`src/rtl/uart_tx_fifo.sv`:
```
// uart_tx_fifo: memory-mapped transmit queue in front of the uart_tx serializer.
// CPU stores to DATA are queued; a small launch FSM hands one byte at a time to
// uart_tx with a single-cycle tx_start once the serializer is idle.
//
// state      | meaning
// -----------+-------------------------------------------------------------
// IDLE       | waiting for a queued byte and an idle serializer
// WAIT_BUSY  | byte launched; waiting for uart_tx to raise tx_busy (bounded)
// WAIT_DONE  | serializer shifting; waiting for tx_busy to fall
module uart_tx_fifo #(
  parameter int DEPTH = 16,
  parameter int PTR_W = 4
) (
  input  logic        clk,
  input  logic        rst,
  input  logic        chip_select,
  input  logic        write_enable,
  input  logic        addr,
  input  logic [31:0] write_data,
  output logic [31:0] read_data,
  input  logic        tx_busy,
  output logic        tx_start,
  output logic [7:0]  tx_data
);

  typedef enum logic [1:0] {
    ST_IDLE      = 2'd0,
    ST_WAIT_BUSY = 2'd1,
    ST_WAIT_DONE = 2'd2
  } state_t;

  localparam int CNT_W = PTR_W + 1;
  localparam logic [CNT_W-1:0] CNT_FULL = CNT_W'(DEPTH);
  // Down-counter terminal count at zero gives four cycles in WAIT_BUSY.
  localparam logic [1:0] TMO_LOAD = 2'd3;

  logic [7:0] mem [DEPTH];

  logic [PTR_W-1:0] wr_ptr_q, wr_ptr_d;
  logic [PTR_W-1:0] rd_ptr_q, rd_ptr_d;
  logic [CNT_W-1:0] count_q, count_d;
  logic             ovf_q, ovf_d;
  state_t           state_q, state_d;
  logic [1:0]       tmr_q, tmr_d;
  logic             tx_start_q, tx_start_d;
  logic [7:0]       tx_data_q, tx_data_d;

  logic data_wr;
  logic stat_wr;
  logic fifo_full;
  logic fifo_empty;
  logic push;
  logic pop;
  logic active;
  logic [31:0] status;

  // Only bit 3 of a STATUS store and the low byte of a DATA store matter.
  logic unused_wdata;
  assign unused_wdata = ^{write_data[31:8], write_data[2:0]};

  assign data_wr    = chip_select & write_enable & ~addr;
  assign stat_wr    = chip_select & write_enable & addr;
  assign fifo_full  = (count_q == CNT_FULL);
  assign fifo_empty = (count_q == '0);
  // Fullness uses the pre-edge count, so a push into a full FIFO is dropped
  // even when a pop happens on the same edge.
  assign push       = data_wr & ~fifo_full;
  assign pop        = (state_q == ST_IDLE) & ~fifo_empty & ~tx_busy;
  assign active     = ~fifo_empty | tx_busy | (state_q != ST_IDLE);

  // Next pointers, occupancy and sticky overflow flag.
  always_comb begin
    wr_ptr_d = wr_ptr_q;
    rd_ptr_d = rd_ptr_q;
    count_d  = count_q;
    ovf_d    = ovf_q;
    if (push) wr_ptr_d = wr_ptr_q + PTR_W'(1);
    if (pop)  rd_ptr_d = rd_ptr_q + PTR_W'(1);
    case ({push, pop})
      2'b10:   count_d = count_q + CNT_W'(1);
      2'b01:   count_d = count_q - CNT_W'(1);
      default: count_d = count_q;
    endcase
    if (data_wr && fifo_full) begin
      ovf_d = 1'b1;
    end else if (stat_wr && write_data[3]) begin
      ovf_d = 1'b0;
    end
  end

  // Launch FSM: next state, busy-wait timer and registered tx outputs.
  always_comb begin
    state_d    = state_q;
    tmr_d      = tmr_q;
    tx_start_d = 1'b0;
    tx_data_d  = tx_data_q;
    case (state_q)
      ST_IDLE: begin
        if (pop) begin
          tx_start_d = 1'b1;
          tx_data_d  = mem[rd_ptr_q];
          tmr_d      = TMO_LOAD;
          state_d    = ST_WAIT_BUSY;
        end
      end
      ST_WAIT_BUSY: begin
        if (tx_busy) begin
          state_d = ST_WAIT_DONE;
        end else if (tmr_q == 2'd0) begin
          state_d = ST_IDLE;
        end else begin
          tmr_d = tmr_q - 2'd1;
        end
      end
      ST_WAIT_DONE: begin
        if (!tx_busy) state_d = ST_IDLE;
      end
      default: state_d = ST_IDLE;
    endcase
  end

  // Register read-back; count field width follows PTR_W, rest zero.
  always_comb begin
    status              = '0;
    status[0]           = active;
    status[1]           = fifo_full;
    status[2]           = fifo_empty;
    status[3]           = ovf_q;
    status[4 +: CNT_W]  = count_q;
    read_data           = (chip_select && addr) ? status : 32'd0;
  end

  // Queue storage; contents are don't-care until written, so no reset.
  always_ff @(posedge clk) begin
    if (push) mem[wr_ptr_q] <= write_data[7:0];
  end

  // State registers.
  always_ff @(posedge clk or negedge rst) begin
    if (!rst) begin
      wr_ptr_q   <= '0;
      rd_ptr_q   <= '0;
      count_q    <= '0;
      ovf_q      <= 1'b0;
      state_q    <= ST_IDLE;
      tmr_q      <= 2'd0;
      tx_start_q <= 1'b0;
      tx_data_q  <= 8'h00;
    end else begin
      wr_ptr_q   <= wr_ptr_d;
      rd_ptr_q   <= rd_ptr_d;
      count_q    <= count_d;
      ovf_q      <= ovf_d;
      state_q    <= state_d;
      tmr_q      <= tmr_d;
      tx_start_q <= tx_start_d;
      tx_data_q  <= tx_data_d;
    end
  end

  assign tx_start = tx_start_q;
  assign tx_data  = tx_data_q;

endmodule

```
`config.mk`:
```
export PLATFORM = asap7
export DESIGN_NAME = uart_tx_fifo
export DESIGN_NICKNAME = d
export VERILOG_FILES = /design/src/rtl/uart_tx_fifo.sv
export SDC_FILE = /design/constraint.sdc
export NUM_CORES = 1
export LEC_CHECK = 0
export ABC_AREA = 1
export BUFFER_PORTS_ARGS = -buffer_cell BUFx2_ASAP7_75t_R
export CAP_MARGIN = 40
export CORE_MARGIN = 1
export CORE_UTILIZATION = 45
export CORNER = BC
export CTS_BUF_LIST = BUFx4_ASAP7_75t_R
export DETAILED_ROUTE_END_ITERATION = 7
export GPL_TIMING_DRIVEN = 0
export SYNTH_ARGS = -nofsm -noshare
export SYNTH_HDL_FRONTEND = slang
export SYNTH_SLANG_ARGS = --single-unit
```
`constraint.sdc`:
```
# times in ps, capacitances in fF
create_clock -name clk -period 450 [get_ports clk]
set_clock_uncertainty 5 [all_clocks]
set_input_delay 90 -clock clk [delete_from_list [all_inputs] [get_ports clk]]
set_output_delay 90 -clock clk [all_outputs]
set_load 2 [all_outputs]
```
## Word level (Yosys, flattened, before mapping)

Memories as Yosys holds them, arrays and structs flattened. A register that Yosys moved wholly into a read port is not among the register bits.
Cells that the tools add are included.

- Bits in registers: 19
- Memory bits (writable): 128
- Input port bits: 38
- Word-level logic and storage cells: 66
- Memories kept: 1

Memories:

| name | words | bits a word | read ports | clocked after memory_dff | wr ports | line | RTL |
|---|---|---|---|---|---|---|---|
| mem | 16 | 8 | 1 | 1 | 1 | 37 | `logic [7:0] mem [DEPTH];` |

- Add/subtract/negate cells: 5
- Eq/ne operators: 10
- Multiplexer cells: 17
- Bitwise operators: 12
- Reduce and logical (&&, ||, !) cells: 14

Operators by type and width:

| cell | count |
|---|---|
| $mux W2 | 7 |
| $pmux W5 S2 | 1 |
| $mux W9 | 1 |
| $add A4 B1 Y4 const B | 2 |
| $ne A2 B2 Y1 const B | 4 |
| $reduce_bool A2 Y1 | 4 |
| $and A1 B1 Y1 | 6 |
| $mux W1 | 6 |
| $pmux W2 S3 | 1 |
| $add A5 B1 Y5 const B | 1 |
| $eq A5 B5 Y1 const B | 1 |
| $logic_not A5 Y1 | 1 |
| $sub A5 B1 Y5 const B | 1 |
| $eq A2 B1 Y1 const B | 2 |
| $eq A2 B2 Y1 const B | 2 |
| $logic_not A2 Y1 | 2 |
| $not A1 Y1 | 4 |
| $pmux W2 S2 | 1 |
| $reduce_and A4 Y1 | 1 |
| $logic_and A1 B1 Y1 | 3 |
| $ne A3 B3 Y1 const B | 1 |
| $reduce_and A3 Y1 | 1 |
| $or A1 B1 Y1 | 2 |
| $reduce_and A2 Y1 | 1 |
| other kinds (2) | 2 |

## Depth between registers and ports, before layout

Gate-level depths: netlist of the first run.

- Depth after elaboration: 6
- Depth in mapped cells: 13

## Worst setup path before layout of the first run

Ideal clock, no wire load.

- Path kind: input to register
- Start: in tx_busy
- End: reg count_q[3]
- Setup time: 15.0 ps
- Arrival time: 320.8 ps
- Data required time: 430.0 ps
- Setup slack: 109.2 ps
- Cell stages on the path: 13
- Buffers on the path: 1
- Cells stage by stage: INVx1 -> NAND3x1 -> INVx1 -> OAI21x1 -> BUFx2 -> NOR2x1 -> FAx1 -> INVx1 -> FAx1 -> XOR2x2 -> AND3x1 -> NOR2x1 -> NAND2x1

- Cells in the longest elaborated chain, start to end: 4

RTL lines:

| element | line | RTL |
|---|---|---|
| start: declaration | 21 | `input logic tx_busy,` |
| $not A1 Y1 * | 68 | `assign pop = (state_q == ST_IDLE) & ~fifo_empty & ~tx_busy;` |
| $and A1 B1 Y1 * | 68 |  |
| $eq A2 B1 Y1 / $eq A2 B2 Y1 (equally long branches) | 79 | `case ({push, pop})` |
| $pmux W5 S2 / $reduce_bool A2 Y1 (equally long branches) | -- |  |
| end signal: assignment | 152 | `count_q <= count_d;` |
| end: declaration | 41 | `logic [CNT_W-1:0] count_q, count_d;` |

Every way passes the cells marked *; elsewhere a longest branch is shown, timed or not.
A chain may end at the register's enable or synchronous reset.

## Worst setup path after layout of the first run

- Start: reg count_q[2]
- End: reg count_q[3]

- Cells in the longest elaborated chain, start to end: 6

RTL lines:

| element | line | RTL |
|---|---|---|
| $logic_not A5 Y1 | 64 | `assign fifo_empty = (count_q == '0);` |
| $not A1 Y1 | 68 |  |
| $and A1 B1 Y1 (2 in series) | 68 |  |
| $eq A2 B1 Y1 / $eq A2 B2 Y1 (equally long branches) | 79 |  |
| $pmux W5 S2 / $reduce_bool A2 Y1 (equally long branches) | -- |  |

Parallel ways exist; a longest one is shown, timed or not.

==> results of run 1 <==
==> metrics by stage <==
stage               hold WS [ps]  instance area [µm²]  util, %
CTS                        30.02                145.0    49.63
finish                     29.79                145.0    49.63
global route               31.06                145.0    49.63
global placement           29.76                140.8    48.19
detailed placement         29.98                140.8    48.19
floorplan                  29.04                135.4        -
==> placed cells by master, fill, tap and decap left out <==
cell                      instances
NAND3x1_ASAP7_75t_R              10
NOR3x1_ASAP7_75t_R                2
BUFx6f_ASAP7_75t_R                9
NOR2x2_ASAP7_75t_R                4
INVx1_ASAP7_75t_R               153
AND3x1_ASAP7_75t_R                5
TIELOx1_ASAP7_75t_R              23
NAND3x2_ASAP7_75t_R               1
AOI21x1_ASAP7_75t_R             166
NAND2x1_ASAP7_75t_R             133
BUFx12f_ASAP7_75t_R               1
CKINVDCx5p33_ASAP7_75t_R          2
XNOR2x2_ASAP7_75t_R               1
DFFHQNx1_ASAP7_75t_R            128
BUFx4_ASAP7_75t_R                18
NOR2x1_ASAP7_75t_R              273
CKINVDCx6p67_ASAP7_75t_R          2
INVx4_ASAP7_75t_R                 3
AO32x1_ASAP7_75t_R                1
INVx5_ASAP7_75t_R                 2
TIEHIx1_ASAP7_75t_R              27
INVx3_ASAP7_75t_R                 1
AND2x2_ASAP7_75t_R               19
AOI211x1_ASAP7_75t_R              1
XOR2x2_ASAP7_75t_R                8
OAI21x1_ASAP7_75t_R              36
AO21x1_ASAP7_75t_R               44
FAx1_ASAP7_75t_R                  2
OR2x2_ASAP7_75t_R                 1
DFFASRHQNx1_ASAP7_75t_R          27
INVx2_ASAP7_75t_R                 2
BUFx3_ASAP7_75t_R                 4
INVx6_ASAP7_75t_R                 2
NAND2x2_ASAP7_75t_R               1
BUFx2_ASAP7_75t_R               102
INVx8_ASAP7_75t_R                 2
OA21x2_ASAP7_75t_R                9
==> cell type report <==
| type | count | area (µm²) | area share [%] |
|---|---|---|---|
| flip-flops and latches | 155 | 47.56 | 32.81 |
| plain buffers | 94 | 7.786 | 5.371 |
| well taps | 126 | 3.674 | 2.535 |
| clock buffers | 17 | 1.735 | 1.197 |
| repair buffers | 23 | 1.677 | 1.157 |
| multi-input cells | 717 | 71.12 | 49.06 |
| tie cells | 50 | 2.187 | 1.509 |
| clock inverters | 15 | 2.449 | 1.690 |
| inverters | 154 | 6.765 | 4.667 |
==> flip-flops by register name (all words and copies together), names as in the netlist <==
signal    count
mem         128
tx_data       8
count_q       5
rd_ptr_q      4
wr_ptr_q      4
state_q       2
tmr_q         2
ovf_q         1
tx_start      1
==> cell families after synthesis <==
family                     count (synthesis)  share of synthesized area (%)
AOI/OAI and AO/OA                        257                          21.47
xor gates and xnor gates                   9                          1.083
adders and majority gates                  2                         0.3062
buffers and inverters                    248                          10.91
DFF                                      155                          35.67
other                                      2                        0.06562
and+or+nand+nor                          449                          30.49
==> layer usage <==
layer | vias up | part of all wire [%]
M2 | 4714 | 43
M4 | 73 | 5.1
M1 | 3530 | -
M5 | 0 | 1.8
M3 | 302 | 50
M7 | - | 0
M6 | 0 | 0
==> power groups by stage <==
stage	sequential, µW	combinational, µW	clock, µW
final	1040	1520	354
after global routing	1050	1590	373
after CTS	1040	1530	358
after detailed placement	1060	1520	0
after global placement	1060	1510	0
after floorplan	1050	1320	0
==> worst min-delay path by stage <==
stage               startpoint    endpoint  slack, ps  cells after the start
CTS                 mem[15][3]  mem[15][3]         30                      1
global route        mem[15][5]  mem[15][5]         31                      1
detailed placement  mem[15][5]  mem[15][5]         30                      1
finish              mem[15][3]  mem[15][3]         30                      1
global placement    mem[15][3]  mem[15][3]         30                      1
floorplan           mem[15][6]  mem[15][6]         29                      1
==> flow_summary.yaml, run 1 <==
synth:
  yosys_most_used_dff: "DFFHQNx1_ASAP7_75t_R"
  synth.area.top_cells: "DFFHQNx1_ASAP7_75t_R 28%, NOR2x1_ASAP7_75t_R 18%, AOI21x1_ASAP7_75t_R 15%"
  yosysTopAreaCell: "DFFHQNx1_ASAP7_75t_R"
  synth_seq_area_share_pct: 35.67
  yosys_warnings: 1
  synthDominantCellAreaShare_pct: 28.00
  yosysMostFrequentCell: "NOR2x1_ASAP7_75t_R"
  synth-async-reset-ratio_pct: 17.42
  synth_area_per_cell_um2: 0.1188
  ys_seq_elements: 155
  post_synth_most_frequent_cells: "273 x NOR2x1_ASAP7_75t_R, 166 x AOI21x1_ASAP7_75t_R, 152 x INVx1_ASAP7_75t_R"
  netlist-cell-type-count: 30
  synthesis.instances: 1122
  syn_area_um2: 133.3
critical_path:
  bufs_and_invs_on_worst_path: 2
  cell_family_with_most_cp_delay: "simple AND/OR/NAND/NOR gates"
  timing_worst_setup_path_type: "reg2reg"
  worst-r2r-cell-count: 12
  worstSetupPathDepth: 12
  critical_path.cell_chain: "AND2x2, NAND2x1, OAI21x1, BUFx2, NOR2x1, FAx1, INVx1, FAx1, XOR2x2, AND3x1, NOR2x1, NAND2x1"
  timing.critical_path.from_type: "flip-flop"
  endpoint: "count_q[3]"
  critical_path.reg2reg.endpoint: "count_q[3]"
  cpPeakStageDelay_ps: 62
  worst_r2r_startpoint: "count_q[2]"
  worstPathMaxFanout: 10
  timing.reg2reg.setup_slack_ps: 119
  timing.critical_path.arrival_ps: 369
  critPathRequiredTime_ps: 489
  critPathSlowestCell: "DFFASRHQNx1_ASAP7_75t_R"
  endpoint_kind: "flip-flop"
  critical_path.startpoint: "count_q[2]"
drt:
  wirelength_m2_um: 1253
  drt_iter0_drc: 130
  detailroute.via_count: 8619
  routed-wl-m3_um: 1441
  drc: 0
  totalWireLength_um: 2896
  firstDrtPassIters: 4
  route.detailed.wl_per_inst_um: 2.144
  wl_m4_um: 149
  drt.antenna.violating_nets: 0
  viasPerCell: 6.380
floorplan:
  start_util_pct: 45.64
  pin_count: 79
  die_wd_um: 19.21
  core_area_um2: 292.1
  rows: 63
  die-height_um: 19.21
  design.die.area_um2: 369.1
place:
  hpwlAfterDp_um: 2123
  finalWeightedCongestion: 0.5683
  placement.setup.worst_slack_ps: 69.90
  io_buffers: 23
  place.detailed.instances: 1319
clock_network:
  tritoncts.num_buffers: 17
  cts.sinks: 155
  cts.hold.buffers_added: 0
  post-cts-setup-buffer-count: 0
  clock_path_buffers: 2
  clock_latency_ps: 60
  worst_setup_hold_path_clk_slew_ps: 21
  tritoncts: "built"
  clk_root_buffer_cell: "BUFx4_ASAP7_75t_R"
  post_cts_resized: 0
  h_tree_depth: 4
hold_path:
  min_path_type: "reg2reg"
sta:
  fin_setup_tns_ps: 0
  period_share_pct: 73.49
  slew_limit_fails: 0
  tightestPinTransition_ps: 100.1
  fin_ws_ps: 119.3
  grt_setup_unrepaired: "no"
  hold_violations: 0
  timing.fmax_ghz: 3.024
  max-slew-margin-rel_pct: 68.73
  finalSetupViolCount: 0
  final.min_clock_period_ps: 330.7
global_route:
  global_route.usage.m2_pct: 23.66
  grt_util_all_layers_pct: 9.811
  first_global_vias: 7707
  grt_first_pass_wirelength_um: 4334
  grt_util_m3_pct: 20.08
  gr-total-overflow: 0
  grt-busiest-layer: "M2"
  grt_max_degree: 28
  grt_use_m4_pct: 1.975
finish:
  n_fill_cell: 1650
  layout-drive-gt1-share_pct: 15.84
  synthToLayoutAreaGrowth_pct: 8.726
  layout.cells.non_filler: 1351
  finish.net_count: 1252
  insertedDiodeCount: 0
pwr:
  power.share.switching_pct: 46.23
  powerDensity_mw_per_mm2: 20090
  p_seq_share_pct: 35.7
  cellLeakagePower_uw: 0.08114
  power.ir.vdd_worst_v: 0.005377
  power.internal_uw: 1566
  comb_power_share_pct: 52.2
  power.share.clock_pct: 12.2
  switchingPower_uw: 1346
  post-layout-total-power_uw: 2913
job:
  max-cap-violations: 0
outcome:
  result_of_the_run: "complete, no violations"
Power figures use the tool's default switching activity.
==> run 2: changes to the inputs <==
--- a/config.mk
+++ b/config.mk
@@ -14,6 +14,7 @@
 export CTS_BUF_LIST = BUFx4_ASAP7_75t_R
 export DETAILED_ROUTE_END_ITERATION = 7
 export GPL_TIMING_DRIVEN = 0
+export PLACE_DENSITY = 0.67
 export SYNTH_ARGS = -nofsm -noshare
 export SYNTH_HDL_FRONTEND = slang
 export SYNTH_SLANG_ARGS = --single-unit
==> constraint.sdc (replaced) <==
# times in ps, capacitances in fF
create_clock -name clk -period 268 [get_ports clk]
set_clock_uncertainty 5 [all_clocks]
set_input_delay 53.6 -clock clk [delete_from_list [all_inputs] [get_ports clk]]
set_output_delay 53.6 -clock clk [all_outputs]
set_load 2 [all_outputs]
==> run 2 against run 1 <==
Compared with the run above: design area is 0.42% higher; sequential cell count stayed put; final cell count is 1.3% higher; sequential power is 67% higher; die area stayed put; total power is 68% higher; largest power group unchanged.
==> flow_summary.yaml, run 2 (same netlist as run 1, synthesis figures left out) <==
clock_network:
  cts.sinks: 155
  h_tree_depth: 4
  clk_root_buffer_cell: "BUFx4_ASAP7_75t_R"
  clock_latency_ps: 59
  tritoncts.num_buffers: 17
  tritoncts: "built"
  worst_setup_hold_path_clk_slew_ps: 21
  clock_path_buffers: 2
sta:
  fin_setup_tns_ps: 0
  whs_ps: 6.755
  timing.fmax_ghz: 3.799
  period_share_pct: 98.21
  finalSetupViolCount: 0
  max-slew-margin-rel_pct: 69.44
  final.min_clock_period_ps: 263.2
  fin_ws_ps: 4.794
  hold_violations: 0
  tightestPinTransition_ps: 97.80
  slew_limit_fails: 0
finish:
  max_flop_register: "mem"
  layout_common_cells: "272 x NOR2x1_ASAP7_75t_R, 166 x AOI21x1_ASAP7_75t_R, 152 x INVx1_ASAP7_75t_R"
  post-route-util_pct: 49.84
  design_area_um2: 145.6
  finish.net_count: 1270
  layout-drive-gt1-share_pct: 17.23
  synthToLayoutAreaGrowth_pct: 9.186
  max_ffs_per_register: 128
  insertedDiodeCount: 0
  final_common_cell: "NOR2x1_ASAP7_75t_R"
critical_path:
  cell_family_with_most_cp_delay: "simple AND/OR/NAND/NOR gates"
  cpPeakStageDelay_ps: 56
  worst-r2r-cell-count: 11
  critPathRequiredTime_ps: 306
  timing.critical_path.arrival_ps: 301
  timing_worst_setup_path_type: "reg2reg"
  critical_path.cell_chain: "AND2x2, NAND2x2, OAI21x1, NOR2x2, FAx1, INVx1, FAx1, XOR2x2, AND3x1, NOR2x1, NAND2x1"
  critical_path.startpoint: "count_q[2]"
  timing.reg2reg.setup_slack_ps: 5
  path_common_cell: "FAx1_ASAP7_75t_R"
  worst_r2r_startpoint: "count_q[2]"
  critical_path.reg2reg.endpoint: "count_q[3]"
  bufs_and_invs_on_worst_path: 1
  endpoint_kind: "flip-flop"
  critPathSlowestCell: "DFFASRHQNx1_ASAP7_75t_R"
  worstPathMaxFanout: 4
  timing.critical_path.from_type: "flip-flop"
place:
  io_buffers: 23
  hpwlAfterDp_um: 2075
  placement.setup.worst_slack_ps: -48.59
  finalWeightedCongestion: 0.5648
  post_dp_cell_area_um2: 140.9
pwr:
  power.ir.vdd_worst_v: 0.01055
  power.share.clock_pct: 11.0
  power.share.switching_pct: 45.59
  power.internal_uw: 2670
  p_seq_share_pct: 35.5
  switchingPower_uw: 2237
  powerDensity_mw_per_mm2: 33710
  cellLeakagePower_uw: 0.08221
  comb_power_share_pct: 53.6
drt:
  detailroute.via_count: 8926
  route.detailed.wl_per_inst_um: 2.082
  viasPerCell: 6.525
  totalWireLength_um: 2848
  drt.antenna.violating_nets: 0
  drc: 0
  firstDrtPassIters: 3
  drt_iter0_drc: 91
floorplan:
  die_wd_um: 19.21
  design.die.area_um2: 369.1
  rows: 63
  core_area_um2: 292.1
  die-height_um: 19.21
  pin_count: 79
  start_util_pct: 45.64
global_route:
  grt_util_all_layers_pct: 9.703
  grt_max_degree: 28
  grt_first_pass_wirelength_um: 4365
  gr-total-overflow: 0
  first_global_vias: 8068
hold_path:
  min_path_cells: 2
  hold_path.startpoint: "tx_busy"
  hold_path_end: "state_q[1]"
  min_path_type: "in2reg"
job:
  max-cap-violations: 0
outcome:
  result_of_the_run: "complete, no violations"
## run 2: worst max-delay path by stage
| stage | end | slack (ps) | cells after the start |
|---|---|---|---|
| finish | count_q[3] | 5 | 11 |
| global route | count_q[3] | -3 | 12 |
| CTS | count_q[3] | -1 | 12 |
| detailed placement | count_q[3] | -49 | 14 |
| global placement | count_q[3] | -48 | 14 |
| floorplan | count_q[3] | -25 | 12 |
## run 2: stage by stage
step | std cells | power (µW)
final | 1368 | 4907
after global routing | 1368 | 5074
after CTS | 1366 | 4906
after detailed placement | 1319 | 4333
after global placement | 1319 | 4315
after floorplan | 1170 | 3989
## run 2: layer usage
| metal | routed length (µm) | vias up | GRT usage (%) |
|---|---|---|---|
| M7 | 0 | - | 0 |
| M6 | 1 | 0 | 0 |
| M5 | 51 | 2 | 1.920 |
| M4 | 174 | 63 | 1.751 |
| M3 | 1472 | 373 | 20.59 |
| M2 | 1149 | 4922 | 22.68 |
| M1 | - | 3566 | - |
## run 2: what timing repair did
action / in CTS / in global routing
hold buffers: 1 / 0
gates resized for setup: 3 / 0
endpoints found under the hold margin: 1 / 0
endpoints found under the setup margin: 3 / 1
pin swaps: 8 / 5
setup buffers: 15 / 4
## run 2: final cells by class
class                   instances  area [µm²]
plain buffers                  92       7.567
clock buffers                  17       1.735
clock inverters                14       1.429
fillers                      1571       146.5
inverters                     154       6.765
multi-input cells             717       71.24
flip-flops and latches        155       47.56
well taps                     126       3.674
tie cells                      50       2.187
repair buffers                 43       3.412
## run 2: power by group through the flow
stage	combinational [µW]	clock [µW]	sequential, µW
2_1_floorplan	2220	0	1770
3_3_place_gp	2530	0	1780
3_5_place_dp	2550	0	1790
4_1_cts	2620	542	1740
5_1_grt	2750	565	1760
6_report	2630	538	1740
==> run 3: changes to the inputs <==
--- a/config.mk
+++ b/config.mk
@@ -9,12 +9,12 @@
 export BUFFER_PORTS_ARGS = -buffer_cell BUFx2_ASAP7_75t_R
 export CAP_MARGIN = 40
 export CORE_MARGIN = 1
-export CORE_UTILIZATION = 45
+export CORE_UTILIZATION = 56
 export CORNER = BC
 export CTS_BUF_LIST = BUFx4_ASAP7_75t_R
 export DETAILED_ROUTE_END_ITERATION = 7
 export GPL_TIMING_DRIVEN = 0
-export PLACE_DENSITY = 0.67
+export PLACE_DENSITY = 0.8
 export SYNTH_ARGS = -nofsm -noshare
 export SYNTH_HDL_FRONTEND = slang
 export SYNTH_SLANG_ARGS = --single-unit
==> run 3 against run 2 <==
Compared with the run above: final cell count down 1.0%; sequential cell count unchanged; die area down 18%; core utilization up 13 points; first-iteration DRC count up 9.9%; critical endpoint unchanged.
==> flow_summary.yaml, run 3 (same netlist as run 1, synthesis figures left out) <==
outcome:
  result_of_the_run: "complete, no violations"
critical_path:
  critical_path.reg2reg.endpoint: "count_q[3]"
  timing.critical_path.from_type: "flip-flop"
  cpPeakStageDelay_ps: 46
  timing.reg2reg.setup_slack_ps: 0.2
  endpoint_kind: "flip-flop"
  critPathRequiredTime_ps: 306
  timing.critical_path.arrival_ps: 306
  critPathSlowestCell: "DFFASRHQNx1_ASAP7_75t_R"
  worst-r2r-cell-count: 13
  worstPathMaxFanout: 2
  worst_r2r_startpoint: "count_q[0]"
  critical_path.cell_chain: "NAND2x1, INVx1, NAND2x2, OAI21x1, BUFx6f, NOR2x2, FAx1, INVx1, FAx1, XOR2x2, AND3x1, NOR2x1, NAND2x1"
  timing_worst_setup_path_type: "reg2reg"
finish:
  layout-drive-gt1-share_pct: 17.31
  layout.cells.non_filler: 1354
  max_ffs_per_register: 128
  max_flop_register: "mem"
  layout_common_cells: "271 x NOR2x1_ASAP7_75t_R, 166 x AOI21x1_ASAP7_75t_R, 152 x INVx1_ASAP7_75t_R"
  synthToLayoutAreaGrowth_pct: 8.814
  insertedDiodeCount: 0
  finish.net_count: 1269
  final_common_cell: "NOR2x1_ASAP7_75t_R"
  n_fill_cell: 1286
  design_area_um2: 145.1
clock_network:
  clock_latency_ps: 59
  clock_path_buffers: 2
  tritoncts: "built"
  cts.sinks: 155
  h_tree_depth: 4
  worst_setup_hold_path_clk_slew_ps: 20
  clk_root_buffer_cell: "BUFx4_ASAP7_75t_R"
  tritoncts.num_buffers: 17
floorplan:
  core_area_um2: 232.7
  pin_count: 79
  die_wd_um: 17.43
  die-height_um: 17.43
  start_util_pct: 57.29
  design.die.area_um2: 303.8
  rows: 56
job:
  max-cap-violations: 0
drt:
  route.detailed.wl_per_inst_um: 2.013
  detailroute.via_count: 8813
  viasPerCell: 6.509
  drt.antenna.violating_nets: 0
  totalWireLength_um: 2725
  drc: 0
  drt_iter0_drc: 100
  firstDrtPassIters: 3
place:
  io_buffers: 23
  placement.setup.worst_slack_ps: -51.49
  finalWeightedCongestion: 0.5779
  post_dp_cell_area_um2: 140.5
  place.detailed.instances: 1305
  hpwlAfterDp_um: 2003
sta:
  whs_ps: 6.464
  finalSetupViolCount: 0
  grt_setup_unrepaired: "yes"
  slew_limit_fails: 0
  hold_violations: 0
  period_share_pct: 99.92
  timing.fmax_ghz: 3.734
  fin_ws_ps: 0.2022
  max-slew-margin-rel_pct: 67.37
  tightestPinTransition_ps: 104.4
  final.min_clock_period_ps: 267.8
  fin_setup_tns_ps: 0
hold_path:
  hold_path_end: "state_q[1]"
  min_path_cells: 2
  hold_path.startpoint: "tx_busy"
  min_path_type: "in2reg"
pwr:
  power.ir.vdd_worst_v: 0.009612
  cellLeakagePower_uw: 0.08237
  powerDensity_mw_per_mm2: 33800
global_route:
  grt_max_degree: 28
  gr-total-overflow: 0
  first_global_vias: 8125
  grt_util_all_layers_pct: 11.30
  grt_first_pass_wirelength_um: 4238
-- run 3: cell type report --
| type | count | area [µm²] | area share [%] |
|---|---|---|---|
| Multi-Input combinational cell | 717 | 71.35 | 49.19 |
| Tie cell | 50 | 2.187 | 1.508 |
| Inverter | 154 | 6.765 | 4.663 |
| Buffer | 94 | 7.859 | 5.417 |
| Sequential cell | 155 | 47.56 | 32.78 |
| Timing Repair Buffer | 40 | 3.149 | 2.171 |
| Clock inverter | 13 | 0.9914 | 0.6834 |
| Tap cell | 112 | 3.266 | 2.251 |
| Clock buffer | 19 | 1.939 | 1.337 |
-- run 3: how the worst max path moves through the flow --
stage,cells after the start,end,start
4_1_cts,12,count_q[3],count_q[2]
2_1_floorplan,12,count_q[3],count_q[2]
3_5_place_dp,14,count_q[3],tx_busy
3_3_place_gp,14,count_q[3],tx_busy
5_1_grt,13,count_q[3],count_q[0]
6_report,13,count_q[3],count_q[0]
-- run 3: through the flow --
step / power, µW / utilization, %
after floorplan: 3989 / -
after global placement: 4294 / 60.36
after detailed placement: 4324 / 60.36
after CTS: 4886 / 62.25
after global routing: 5059 / 62.34
final: 4903 / 62.34
-- run 3: worst max-delay path, delay by kind of cell (launching register included) --
family	cells	cell delay, ps
adder cells (fa/ha/maj)	2	41
AO/OA/AOI/OAI	1	13
flip-flops	1	46
XOR/XNOR	1	30
AND/OR/NAND/NOR	6	68
buffers and inverters	3	48
-- run 3: per-layer routing --
metal	wire length (µm)	vias up	part of all wire, %	track usage [%]
M7	0	-	0	0
M6	0	0	0	0
M5	60	0	2.2	2.340
M4	248	61	9.1	2.637
M3	1407	437	52	24.00
M2	1008	4751	37	25.77
M1	-	3564	-	-
-- run 3: what timing repair did --
item / 4_1_cts / 5_1_grt
endpoints found under the hold margin: 0 / 3
hold buffers: 0 / 1
cloned: 0 / 0
setup endpoints to repair: 3 / 1
setup buffers: 15 / 1
pin swaps: 11 / 3
gates resized for setup: 4 / 1
-- run 3: report_power, final --
group          internal, µW  switching (µW)
clock network           193             336
registers              1560             179
logic                   925            1710
total                  2680            2220
